File: config.mk
export PLATFORM = ihp-sg13g2
export DESIGN_NAME = pulse_period_meter
export DESIGN_NICKNAME = d
export VERILOG_FILES = /design/src/rtl/pulse_period_meter.sv
export SDC_FILE = /design/constraint.sdc
export NUM_CORES = 1
export LEC_CHECK = 0
export BUFFER_PORTS_ARGS = -buffer_cell sg13g2_buf_2
export CAP_MARGIN = 15
export CORE_MARGIN = 22
export CORE_UTILIZATION = 54
export CTS_BUF_LIST = sg13g2_buf_16
export DETAILED_ROUTE_END_ITERATION = 12
export GPL_TIMING_DRIVEN = 0
export PLACE_DENSITY = 0.88
export SYNTH_ARGS = -nofsm -noshare
export SYNTH_HDL_FRONTEND = slang
export SYNTH_SLANG_ARGS = --single-unit
File: constraint.sdc
create_clock -name i_CLK -period 1.2 [get_ports i_CLK]
set_input_delay 0.24 -clock i_CLK [delete_from_list [all_inputs] [get_ports i_CLK]]
set_output_delay 0.24 -clock i_CLK [all_outputs]
set_load 0.02 [all_outputs]
File: src/rtl/pulse_period_meter.sv
// pulse_period_meter: measures the period between rising edges of i_Pulse in prescaled units, saturating to 12 bits, and flags loss of pulses
module pulse_period_meter #(
    parameter int PRESCALE      = 1,
    parameter int TIMEOUT_UNITS = 4095
) (
    input  logic        i_CLK,
    input  logic        i_RST,
    input  logic        i_Pulse,
    output logic [11:0] o_Lv,
    output logic        o_Valid,
    output logic        o_Timeout
);
    typedef enum logic {IDLE, MEASURE} state_t;
    state_t      state, state_d;
    logic        pulse_q;
    logic [15:0] presc;
    logic [11:0] units;
    logic        rise, wrap, tmo_hit, do_meas, do_tmo;
    logic [12:0] meas;
    // edge detection, period-in-units of the current cycle and next state
    always_comb begin
        rise    = i_Pulse & ~pulse_q;
        wrap    = presc == 16'(PRESCALE - 1);
        meas    = {1'b0, units} + 13'(wrap);
        tmo_hit = meas > 13'(TIMEOUT_UNITS);
        do_meas = state == MEASURE && rise;
        do_tmo  = state == MEASURE && !rise && tmo_hit;
        state_d = state == IDLE ? (rise ? MEASURE : IDLE) : (do_tmo ? IDLE : MEASURE);
    end
    // state register
    always_ff @(posedge i_CLK) begin
        if (i_RST) state <= IDLE;
        else       state <= state_d;
    end
    // counters, edge history and registered outputs
    always_ff @(posedge i_CLK) begin
        if (i_RST) begin
            pulse_q   <= 1'b1;
            presc     <= '0;
            units     <= '0;
            o_Lv      <= '0;
            o_Valid   <= 1'b0;
            o_Timeout <= 1'b0;
        end else begin
            pulse_q   <= i_Pulse;
            o_Valid   <= do_meas | do_tmo;
            o_Timeout <= do_tmo;
            if (do_meas)     o_Lv <= meas[12] ? 12'hFFF : meas[11:0];
            else if (do_tmo) o_Lv <= 12'hFFF;
            if (rise) begin
                presc <= '0;
                units <= '0;
            end else if (state == MEASURE) begin
                presc <= wrap ? 16'd0 : presc + 16'd1;
                units <= (wrap && units != 12'hFFF) ? units + 12'd1 : units;
            end
        end
    end
endmodule

# Yosys cells after proc, flatten, opt, wreduce, memory -nomap -nowiden
# Index checks and enable logic that the tools add are counted.
# classes
n_addsub	3
n_mux	7
order_cmp	1
reduce_logical	9
bitwise	3
n_eq_ne	1
# ops
operator	n
2-to-1 mux 12 bit	3
adder 16 x 1 -> 16 bit (second input constant)	1
zero test 16 bit	1
2-to-1 mux 16 bit	1
adder 12 x 1 -> 13 bit	1
> comparator 13 x 12 -> 1 bit (second input constant)	1
adder 12 x 1 -> 12 bit (second input constant)	1
!= test 12 bit (second input constant)	1
logical AND 1 bit	4
2-to-1 mux 1 bit	3
AND reduction 2 bit	1
nonzero test 2 bit	1
OR reduction 2 bit	1
AND 1 bit	1
zero test 1 bit	1
NOT 1 bit	1
bitwise OR 1 bit	1
# word_totals
input_bits	3
ff_bits	44
elab_cells	31

# Logic depth before layout (Yosys ltp)
# Gate-level depths: netlist of run 1.
# depth
word_depth	7
mapped_depth	7
ltp_nobuf	5

# Least setup slack after synthesis of run 1
# No wires, ideal clock.
# synth_path
path_type	register -> register
start	register presc[10]
end	register o_Lv[10]
t_required_ns	1.062
path_buffers	1
synth_period_minus_slack_ns	1.197
setup_ns	0.138
path_stages_with_launch	7
arrival_time_ns	1.059
setup_slack_ns	0.003
path_cell_list	dfrbpq_1 nor4_2 nand4_1 buf_4 nor4_2 xnor2_1 a221oi_1
# synth_between
elab_chain_cells	5
# synth_rtl
element	line_no	rtl
start: declaration	16	logic [15:0] presc;
start signal: assignment	54	presc <= wrap ? 16'd0 : presc + 16'd1;
zero test 16 bit *	23	wrap = presc == 16'(PRESCALE - 1);
adder 12 x 1 -> 13 bit *	24	meas = {1'b0, units} + 13'(wrap);
> comparator 13 x 12 -> 1 bit	25	tmo_hit = meas > 13'(TIMEOUT_UNITS);
logical AND 1 bit	27	do_tmo = state == MEASURE && !rise && tmo_hit;
nonzero test 2 bit (no source line)	n/a	
end signal: assignment	48	if (do_meas) o_Lv <= meas[12] ? 12'hFFF : meas[11:0];
end: declaration	9	output logic [11:0] o_Lv,
# Every way passes the cells marked *; elsewhere a longest branch is shown, timed or not.
# A chain may end at the register's enable or synchronous reset.

# Worst setup path in the final report of run 1
# layout_path
start	register presc[7]
end	register units[10]
# layout_between
elab_chain_cells	3
# layout_rtl
element	line_no	rtl
zero test 16 bit	23	
logical AND 1 bit	55	units <= (wrap && units != 12'hFFF) ? units + 12'd1 : units;
AND reduction 2 bit (no source line)	n/a	
end signal: assignment	55	
end: declaration	17	logic [11:0] units;
# No other way between the ends.

==> out/summary.txt, run 1 <==
Worst Path Arrival - 1400 ps
Maximum single-stage delay on the critical path - 200 ps
WL Metal3 - 3.29 mm
Num tapcells - 0
Vias in the first global route - 2,159
CTS Hold Bufs - 0
First-pass GRT wire length - 13.8 mm
Placed cells - 308
Core area - 0.00768 mm2
Final Max Slew Viols - 0
Final instance area - 0.00588 mm2
Final WL - 9.08 mm
Post-DP Area - 0.00475 mm2
Synth warn - 1
Avg Synthesized Cell Area - 17.6 um2
Setup ws final - -170 ps
CTS buffer count - 9
Area grow syn2layout - 38.8%
Initial cell density of the core - 0.552
Largest net degree at the start of global routing - 9
Share of the synthesized area in the top cell type - 0.509
Synth Register Bits - 44
Relative slew margins - 0.913
Max VDD drop - 3.69 mV
Crit. End Element - flip-flop
Netlist cell types - 28
Max-fanout violation count - 0
Failing checks - setup timing
Place WS - -356 ps
Final setup fails - 29
Period utilization - 1.14
Metal2 WL - 5.04 mm
Number of inserted diodes - 0
Final Hold Vio Count - 0
Pwr/cell area - 623 mW/mm2
PortBufs - 15
Final Core Density - 0.766
DRT antenna net count - 0
Clk buf depth - 2
Total grt overflow - 0
DR iter-0 viols - 171
NumNets Final - 369
Wire per inst - 24.7 um
Root Buffer - buf_16
Max Clk Rate - 0.730 GHz
Die Y - 133 um
RSZ-0062 raised after global routing - true
Fin cells - 368
Critical path's slowest cell - dfrbpq_2
Clock Skew - 2.75 ps
Vias - 2,252
Min cycle time layout - 1370 ps
WHS - 241 ps
Worst Path Required - 1230 ps
Post-synthesis cell count - 241
Crit-path max FO - 6
Leak Pwr - 160 nW
Synth area leaders - dfrbpq_1 (51%), xor2_1 (4.8%), nor2_1 (4.5%), a221oi_1 (3.8%), xnor2_1 (3.8%)
Antenna violations before repair - 0
Sequential element share of the synthesized area - 0.509
Outcome - finished, violations left
1st-pass router iterations - 4
Overall power - 3.67 mW
Final Wtd Congestion - 0.512
Proportion of layout cells with a drive suffix above 1 - 0.261
Worst min-delay path category - in -> reg
Reg clk slew, reported paths - 20 ps
Residual DRC count - 0
Depth of the CTS H-tree - 3
GRT Util Overall - 0.0704
Worst setup path class - reg -> reg
Worst skew pair latency - 160 ps
Avg Vias per Cell - 6.12
Rows - 23
Clock sinks - 44
CTS tree - built
FILL cells - 297
Mapped Area - 0.00424 mm2
Maxcap violations - 0
Die width - 133 um
Post-DP HPWL - 5.30 mm
Critical Path, Cell by Cell - nor4_2, buf_1, nand4_1, buf_4, nor4_2, buf_2, buf_1, a21oi_2, nor3_2
Die ar. - 0.0176 mm2
Worst slew pin tran - 219 ps
Metal4 Routed Length - 741 um
Crit path launch type - flip-flop
Setup TNS - -2550 ps
I/O pin total - 17
Cell taking the most area after synthesis - dfrbpq_1
cell type report:
| class | instances | area, um2 | share of cell area |
|---|---|---|---|
| clock buffers | 9 | 408 | 0.0694 |
| multi-input cells | 164 | 1940 | 0.330 |
| tie cells | 44 | 319 | 0.0543 |
| clock inverters | 4 | 21.8 | 0.00370 |
| inverters | 18 | 98.0 | 0.0167 |
| plain buffers | 12 | 158 | 0.0268 |
| repair buffers | 73 | 746 | 0.127 |
| flip-flops and latches | 44 | 2190 | 0.372 |
power breakdown:
group	internal (mW)	switching, mW
sequential	2.00	0.00590
combinational	0.0301	0.0599
clock	1.10	0.468
flip-flops by register name, summed over array words and instances (netlist names):
| name | cells |
|---|---|
| o_Lv | 12 |
| pulse_q | 1 |
| o_Valid | 1 |
| o_Timeout | 1 |
| presc | 16 |
| units | 12 |
| state | 1 |
cells in the mapped netlist:
library cell,number
dfrbpq_1,44
nor2_1,26
inv_1,18
nand4_1,14
xor2_1,14
nand3_1,13
a21oi_1,12
a221oi_1,11
nand2_1,11
xnor2_1,11
nor3_1,8
o21ai_1,8
and4_1,7
buf_1,6
nor4_2,6
and2_1,5
and3_1,4
buf_4,4
or3_1,4
buf_2,3
mux2_1,3
nor2b_1,2
or2_1,2
and4_2,1
buf_8,1
nand2b_1,1
nand3b_1,1
tiehi,1
placed cells by master, fill, tap and decap left out, types with 2 or more instances in the layout:
| master | synthesis | routed |
|---|---|---|
| and4_2 | 1 | 2 |
| a221oi_1 | 11 | 11 |
| and3_1 | 4 | 3 |
| or3_1 | 4 | 4 |
| nor3_2 | 0 | 8 |
| nor2_1 | 26 | 25 |
| and2_1 | 5 | 4 |
| buf_2 | 3 | 21 |
| dfrbpq_2 | 0 | 19 |
| nand4_1 | 14 | 14 |
| buf_16 | 0 | 11 |
| xor2_1 | 14 | 14 |
| nand3_1 | 13 | 13 |
| xnor2_1 | 11 | 11 |
| buf_4 | 4 | 8 |
| nand2_2 | 0 | 3 |
| tiehi | 1 | 44 |
| mux2_1 | 3 | 3 |
| a21oi_2 | 0 | 7 |
| o21ai_1 | 8 | 8 |
| and4_1 | 7 | 6 |
| nor4_2 | 6 | 6 |
| a21oi_1 | 12 | 5 |
| dfrbpq_1 | 44 | 25 |
| inv_1 | 18 | 22 |
| buf_8 | 1 | 7 |
| nand2_1 | 11 | 8 |
| buf_1 | 6 | 47 |
| or2_1 | 2 | 2 |
cell families after synthesis:
family                 synth area share
AND/OR/NAND/NOR                   0.251
AO/OA/AOI/OAI                    0.0805
flip-flops                        0.509
multiplexers                     0.0128
XOR/XNOR                         0.0857
buffers and inverters            0.0591
other                           0.00171
worst paths after layout:
kind	from	end	slack, ps	cells past startpoint
worst max register to register	presc[7]	units[10]	-170	9
worst min-delay path	i_RST	o_Lv[1]	240	2
worst min register to register	o_Lv[8]	o_Lv[8]	300	2
worst max-delay path	presc[7]	units[10]	-170	9
critical path: cells and delay by family, from the launching register on:
family / cells / cell delay [ps]
buf+inv: 4 / 500
flops: 1 / 200
compound gates: 1 / 70
simple gates: 4 / 470
timing repair:
| action | 4_1_cts | 5_1_grt |
|---|---|---|
| setup buffers | 39 | 11 |
| setup endpoints to repair | 39 | 43 |
| gates resized for setup | 52 | 20 |
| pin swaps | 37 | 18 |
per-layer routing:
metal,global-route usage,up-vias,share of wire
Metal3,0.0889,122,0.36
Metal5,0,-,0.00011
Metal2,0.202,1028,0.56
Metal4,0.00644,2,0.082
Metal1,-,1100,-
Power figures use the tool's default switching activity.
==> run 2: changes to the inputs <==
--- a/config.mk
+++ b/config.mk
@@ -14,5 +14,7 @@
 export GPL_TIMING_DRIVEN = 0
 export PLACE_DENSITY = 0.88
+export SLEW_MARGIN = 25
 export SYNTH_ARGS = -nofsm -noshare
 export SYNTH_HDL_FRONTEND = slang
 export SYNTH_SLANG_ARGS = --single-unit
+export TNS_END_PERCENT = 50
==> constraint.sdc (replaced) <==
create_clock -name i_CLK -period 1.2 [get_ports i_CLK]
set_input_delay 0.06 -clock i_CLK [delete_from_list [all_inputs] [get_ports i_CLK]]
set_output_delay 0.06 -clock i_CLK [all_outputs]
set_load 0.02 [all_outputs]
==> run 2 against run 1 <==
Against the previous run:
- the flow still finishes with violations (setup timing)
- combinational power decreased by 2%
- cell count decreased by 2.7%
- largest power group unchanged
- sequential power about the same
- clock skew about the same
- fmax increased by 2.1%
- global-route usage decreased by 0.30 points
==> out/summary.txt, run 2 (synthesis gave the netlist of run 1 again) <==
GRT Util Overall - 0.0674
Max VDD drop - 9.78 mV
Root Buffer - buf_16
Clock sinks - 44
Residual DRC count - 0
Post-DP HPWL - 5.30 mm
Worst min-delay path category - in -> reg
PortBufs - 15
Final instance area - 0.00577 mm2
Final Max Slew Viols - 0
1st-pass router iterations - 4
NumNets Final - 359
CTS buffer count - 9
Vias in the first global route - 2,080
Core area - 0.00768 mm2
Die width - 133 um
Commonest cells after routing, fill and taps aside - tiehi (44), buf_1 (40), nor2_1 (26)
Final setup fails - 29
Post-DP Area - 0.00475 mm2
Number of inserted diodes - 0
Vias - 2,203
Worst Path Required - 1220 ps
Max reg flops - 16
Die Y - 133 um
Crit-path max FO - 6
Maxcap violations - 0
DRT antenna net count - 0
Worst slew pin tran - 221 ps
Worst Path Arrival - 1360 ps
Worst R2R End - o_Lv[10]
Critical path's slowest cell - dfrbpq_2
Total grt overflow - 0
Hold path depth - 2
CTS Hold Bufs - 0
Period utilization - 1.12
Final WL - 8.74 mm
Max-fanout violation count - 0
Final Hold Vio Count - 0
Relative slew margins - 0.912
Outcome - finished, violations left
Failing checks - setup timing
Largest net degree at the start of global routing - 9
First-pass GRT wire length - 13.2 mm
Clk buf depth - 2
Rows - 23
Worst hold start - i_RST
Maximum single-stage delay on the critical path - 190 ps
Critical Path, Cell by Cell - nor4_2, buf_1, nand4_1, buf_4, nor4_2, buf_4, xnor2_1, a221oi_1
RSZ-0062 raised after global routing - true
Min cycle time layout - 1340 ps
Avg Vias per Cell - 6.15
I/O pin total - 17
Worst setup path class - reg -> reg
Worst skew pair latency - 160 ps
Most flops, register - presc
Proportion of layout cells with a drive suffix above 1 - 0.246
Worst Hold Path EP - o_Lv[1]
Commonest non-fill, non-tap cell in the layout - tiehi
Die ar. - 0.0176 mm2
Reg2Reg Depth - 8
Num tapcells - 0
Wire per inst - 24.4 um
Worst r2r src - presc[0]
Clock Skew - 2.77 ps
Pwr/cell area - 634 mW/mm2
Antenna violations before repair - 0
CTS tree - built
Setup ws final - -141 ps
Initial cell density of the core - 0.552
Final Wtd Congestion - 0.512
Max Clk Rate - 0.746 GHz
Depth of the CTS H-tree - 3
Leak Pwr - 166 nW
Largest registers - presc: 16 flops, o_Lv: 12 flops, units: 12 flops
R2r setup slk - -140 ps
DR iter-0 viols - 250
Crit path launch type - flip-flop
Reg clk slew, reported paths - 20 ps
Crit. End Element - flip-flop
WHS - 66.1 ps
Area grow syn2layout - 36.2%
-- run 2: cell types whose count changed in the layout (fill, tap and decap cells not counted) --
cell / previous run / this run
nor2_1: 25 / 26
buf_2: 21 / 18
nor3_2: 8 / 6
and3_1: 3 / 4
nor3_1: 0 / 2
a21oi_2: 7 / 6
a21oi_1: 5 / 6
buf_8: 7 / 6
nor2_2: 1 / 0
buf_4: 8 / 9
and3_2: 1 / 0
buf_1: 47 / 40
-- run 2: cell type report --
cell class,count,area [um2]
sequential,44,2190
multi-input combinational,164,1920
fill,303,1910
timing repair buffer,63,668
clock buffer,9,408
tie,44,319
buffer,12,149
inverter,18,98.0
clock inverter,4,21.8
-- run 2: power by group --
part	switching [mW]	internal, mW
clock	0.465	1.10
combinational	0.0587	0.0296
sequential	0.00593	2.00
total	0.529	3.13
-- run 2: what timing repair did --
action,in CTS,in global routing
setup endpoints to repair,39,42
pin swaps,36,21
setup buffers,31,9
gates cloned,0,0
gates resized for setup,50,14
-- run 2: routing by layer --
layer   up-vias  GRT usage  wire (um)
Metal4        0    0.00322        778
Metal2      991      0.196       4790
Metal3      133     0.0855       3160
Metal1     1079          -          -
Metal5        -          0          0
-- run 2: stage by stage --
| stage | std cells | setup slack, ps | utilization | TNS (ps) | total power [mW] |
|---|---|---|---|---|---|
| 6_report | 358 | -141 | 0.752 | -1880 | 3.66 |
| 2_1_floorplan | 284 | 2.78 | - | 0 | 2.07 |
| 4_1_cts | 350 | -76.7 | 0.733 | -926 | 3.66 |
| 3_3_place_gp | 299 | -170 | 0.610 | -1910 | 2.09 |
| 3_5_place_dp | 308 | -356 | 0.619 | -6070 | 2.09 |
| 5_1_grt | 358 | -234 | 0.752 | -4320 | 3.75 |
-- run 2: critical path, delay by kind of cell (launching register included) --
kind,cells,cell delay (ps)
AND/OR/NAND/NOR,3,410
flip-flops,1,190
buffers and inverters,3,400
AO/OA/AOI/OAI,1,130
XOR/XNOR,1,80
-- run 2: worst max-delay path by stage --
stage,start,to,slack [ps],cells past startpoint
6_report,presc[0],o_Lv[10],-140,8
3_3_place_gp,units[4],o_Lv[10],-170,5
5_1_grt,presc[3],o_Lv[10],-230,8
2_1_floorplan,presc[10],o_Lv[10],3,6
3_5_place_dp,units[4],units[5],-360,7
4_1_cts,presc[1],units[4],-80,7
==> run 3: changes to the inputs <==
CORE_UTILIZATION = 45   (was 54)
PLACE_DENSITY = 0.66   (was 0.88)
==> run 3 against run 2 <==
Against the previous run:
- the run still ends with setup timing unresolved
- global-route usage shrank 1.2 points
- sequential share of layout area decreased by 0.49 points
- via count is 5.7% lower
- clock power is essentially flat
- routed wire length fell by 7.9%
- utilization fell by 11 points
- die area increased by 13%
- count of clock-buffer cells in the layout unchanged
- critical path depth is the same
- clock skew up 2.0 ps
- hold slack worse by 4.4 ps
- worst setup slack improved by 65 ps
- critical endpoint is now o_Lv[5]
==> out/summary.txt, run 3 (synthesis gave the netlist of run 1 again) <==
Crit. End Element - flip-flop
Residual DRC count - 0
WHS - 61.7 ps
Clock share of power - 0.427
Die ar. - 0.0199 mm2
RSZ-0062 raised after global routing - true
Most used cell, CP - buf_1
Number of inserted diodes - 0
Total grt overflow - 0
Clk buf depth - 2
DR iter-0 viols - 113
Depth of the CTS H-tree - 3
Final instance area - 0.00585 mm2
Crit-path max FO - 5
Maxcap violations - 0
Psw - 527 uW
Vias - 2,077
Commonest cells after routing, fill and taps aside - buf_1 (47), tiehi (44), nor2_1 (26)
DRT antenna net count - 0
Maximum single-stage delay on the critical path - 190 ps
Die Y - 141 um
Largest net degree at the start of global routing - 9
Pwr/cell area - 626 mW/mm2
NumNets Final - 370
Rows - 25
Root Buffer - buf_16
Worst Path Required - 1220 ps
Final setup fails - 21
First-pass GRT wire length - 12.3 mm
1st-pass router iterations - 4
Setup ws final - -75.6 ps
Leak Pwr - 243 nW
Die width - 141 um
Wire per inst - 21.8 um
Final Hold Vio Count - 0
Largest registers - presc: 16 flops, o_Lv: 12 flops, units: 12 flops
Critical Path, Cell by Cell - nor4_2, buf_1, nand4_1, buf_4, buf_1, nor3_2, mux2_1, a221oi_1
Place WS - -302 ps
Worst skew pair latency - 160 ps
Area grow syn2layout - 38.0%
Internal power consumption - 3.13 mW
Worst min-delay path category - in -> reg
Crit path launch type - flip-flop
CP Buf/Inv Count - 3
Overall power - 3.66 mW
Period utilization - 1.06
Commonest non-fill, non-tap cell in the layout - buf_1
Most flops, register - presc
Core area - 0.00912 mm2
Proportion of layout cells with a drive suffix above 1 - 0.255
CTS tree - built
Avg Vias per Cell - 5.63
Initial cell density of the core - 0.465
Sw frac - 0.144
Worst setup path class - reg -> reg
Final Max Slew Viols - 0
Top delay family on crit path - simple AND/OR/NAND/NOR gates
Critical path's slowest cell - mux2_1
Final WL - 8.05 mm
Final Wtd Congestion - 0.461
Combinational share of power - 0.023
Final Core Density - 0.641
Max-fanout violation count - 0
Reg clk slew, reported paths - 20 ps
Max Clk Rate - 0.784 GHz
Clock Skew - 4.79 ps
Sequential share of power - 0.549
PortBufs - 15
Max reg flops - 16
Failing checks - setup timing
Max VDD drop - 7.85 mV
I/O pin total - 17
Clock sinks - 44
GRT Util Overall - 0.0555
Worst Path Arrival - 1300 ps
Vias in the first global route - 1,995
Relative slew margins - 0.914
Worst slew pin tran - 216 ps
Num tapcells - 0
Post-DP HPWL - 5.18 mm
Min cycle time layout - 1280 ps
Outcome - finished, violations left
CTS buffer count - 9
Post-DP Area - 0.00475 mm2
Antenna violations before repair - 0
## run 3: power groups by stage
| stage | sequential, mW | combinational, mW | clock, mW |
|---|---|---|---|
| global route | 2.01 | 0.0974 | 1.63 |
| finish | 2.01 | 0.0858 | 1.56 |
| floorplan | 2.02 | 0.0470 | 0 |
| CTS | 2.01 | 0.0801 | 1.58 |
| detailed placement | 2.02 | 0.0741 | 0 |
| global placement | 2.02 | 0.0669 | 0 |
## run 3: through the flow
step	instances	setup TNS [ps]
after floorplan	284	0
after global placement	299	-2610
after detailed placement	308	-6490
after CTS	349	-437
after global routing	369	-2190
final	369	-868
## run 3: layout make-up
class                           instances  area [um2]
Fill cell                             452        3270
Sequential cell                        44        2190
Multi-Input combinational cell        164        1920
Timing Repair Buffer                   74         746
Clock buffer                            9         408
Tie cell                               44         319
Buffer                                 12         149
Inverter                               18        98.0
Clock inverter                          4        21.8
## run 3: per-layer routing
| layer | track usage | wire, um | share of wire |
|---|---|---|---|
| Metal2 | 0.156 | 4750 | 0.59 |
| Metal3 | 0.0764 | 3130 | 0.39 |
| Metal4 | 0 | 163 | 0.020 |
| Metal5 | 0 | 0 | 0 |
## run 3: timing repair
action,4_1_cts,5_1_grt
setup buffers,29,21
endpoints found under the setup margin,38,38
gates cloned,0,0
gates resized for setup,50,24
hold endpoints to repair,0,0
hold buffers,0,0
pin swaps,27,21
## run 3: worst register-to-register path, stage delays in order, from the launching register on
cell,delay [ps]
dfrbpq_2,180
nor4_2,150
buf_1,100
nand4_1,90
buf_4,130
buf_1,80
nor3_2,100
mux2_1,190
a221oi_1,120
## run 3: final timing paths
| path | to | start | cells past startpoint | slack (ps) |
|---|---|---|---|---|
| worst min register to register | o_Lv[1] | o_Lv[1] | 2 | 300 |
| worst min-delay path | o_Lv[1] | i_RST | 2 | 60 |
| worst max register to register | o_Lv[5] | presc[8] | 8 | -80 |
| worst max-delay path | o_Lv[5] | presc[8] | 8 | -80 |
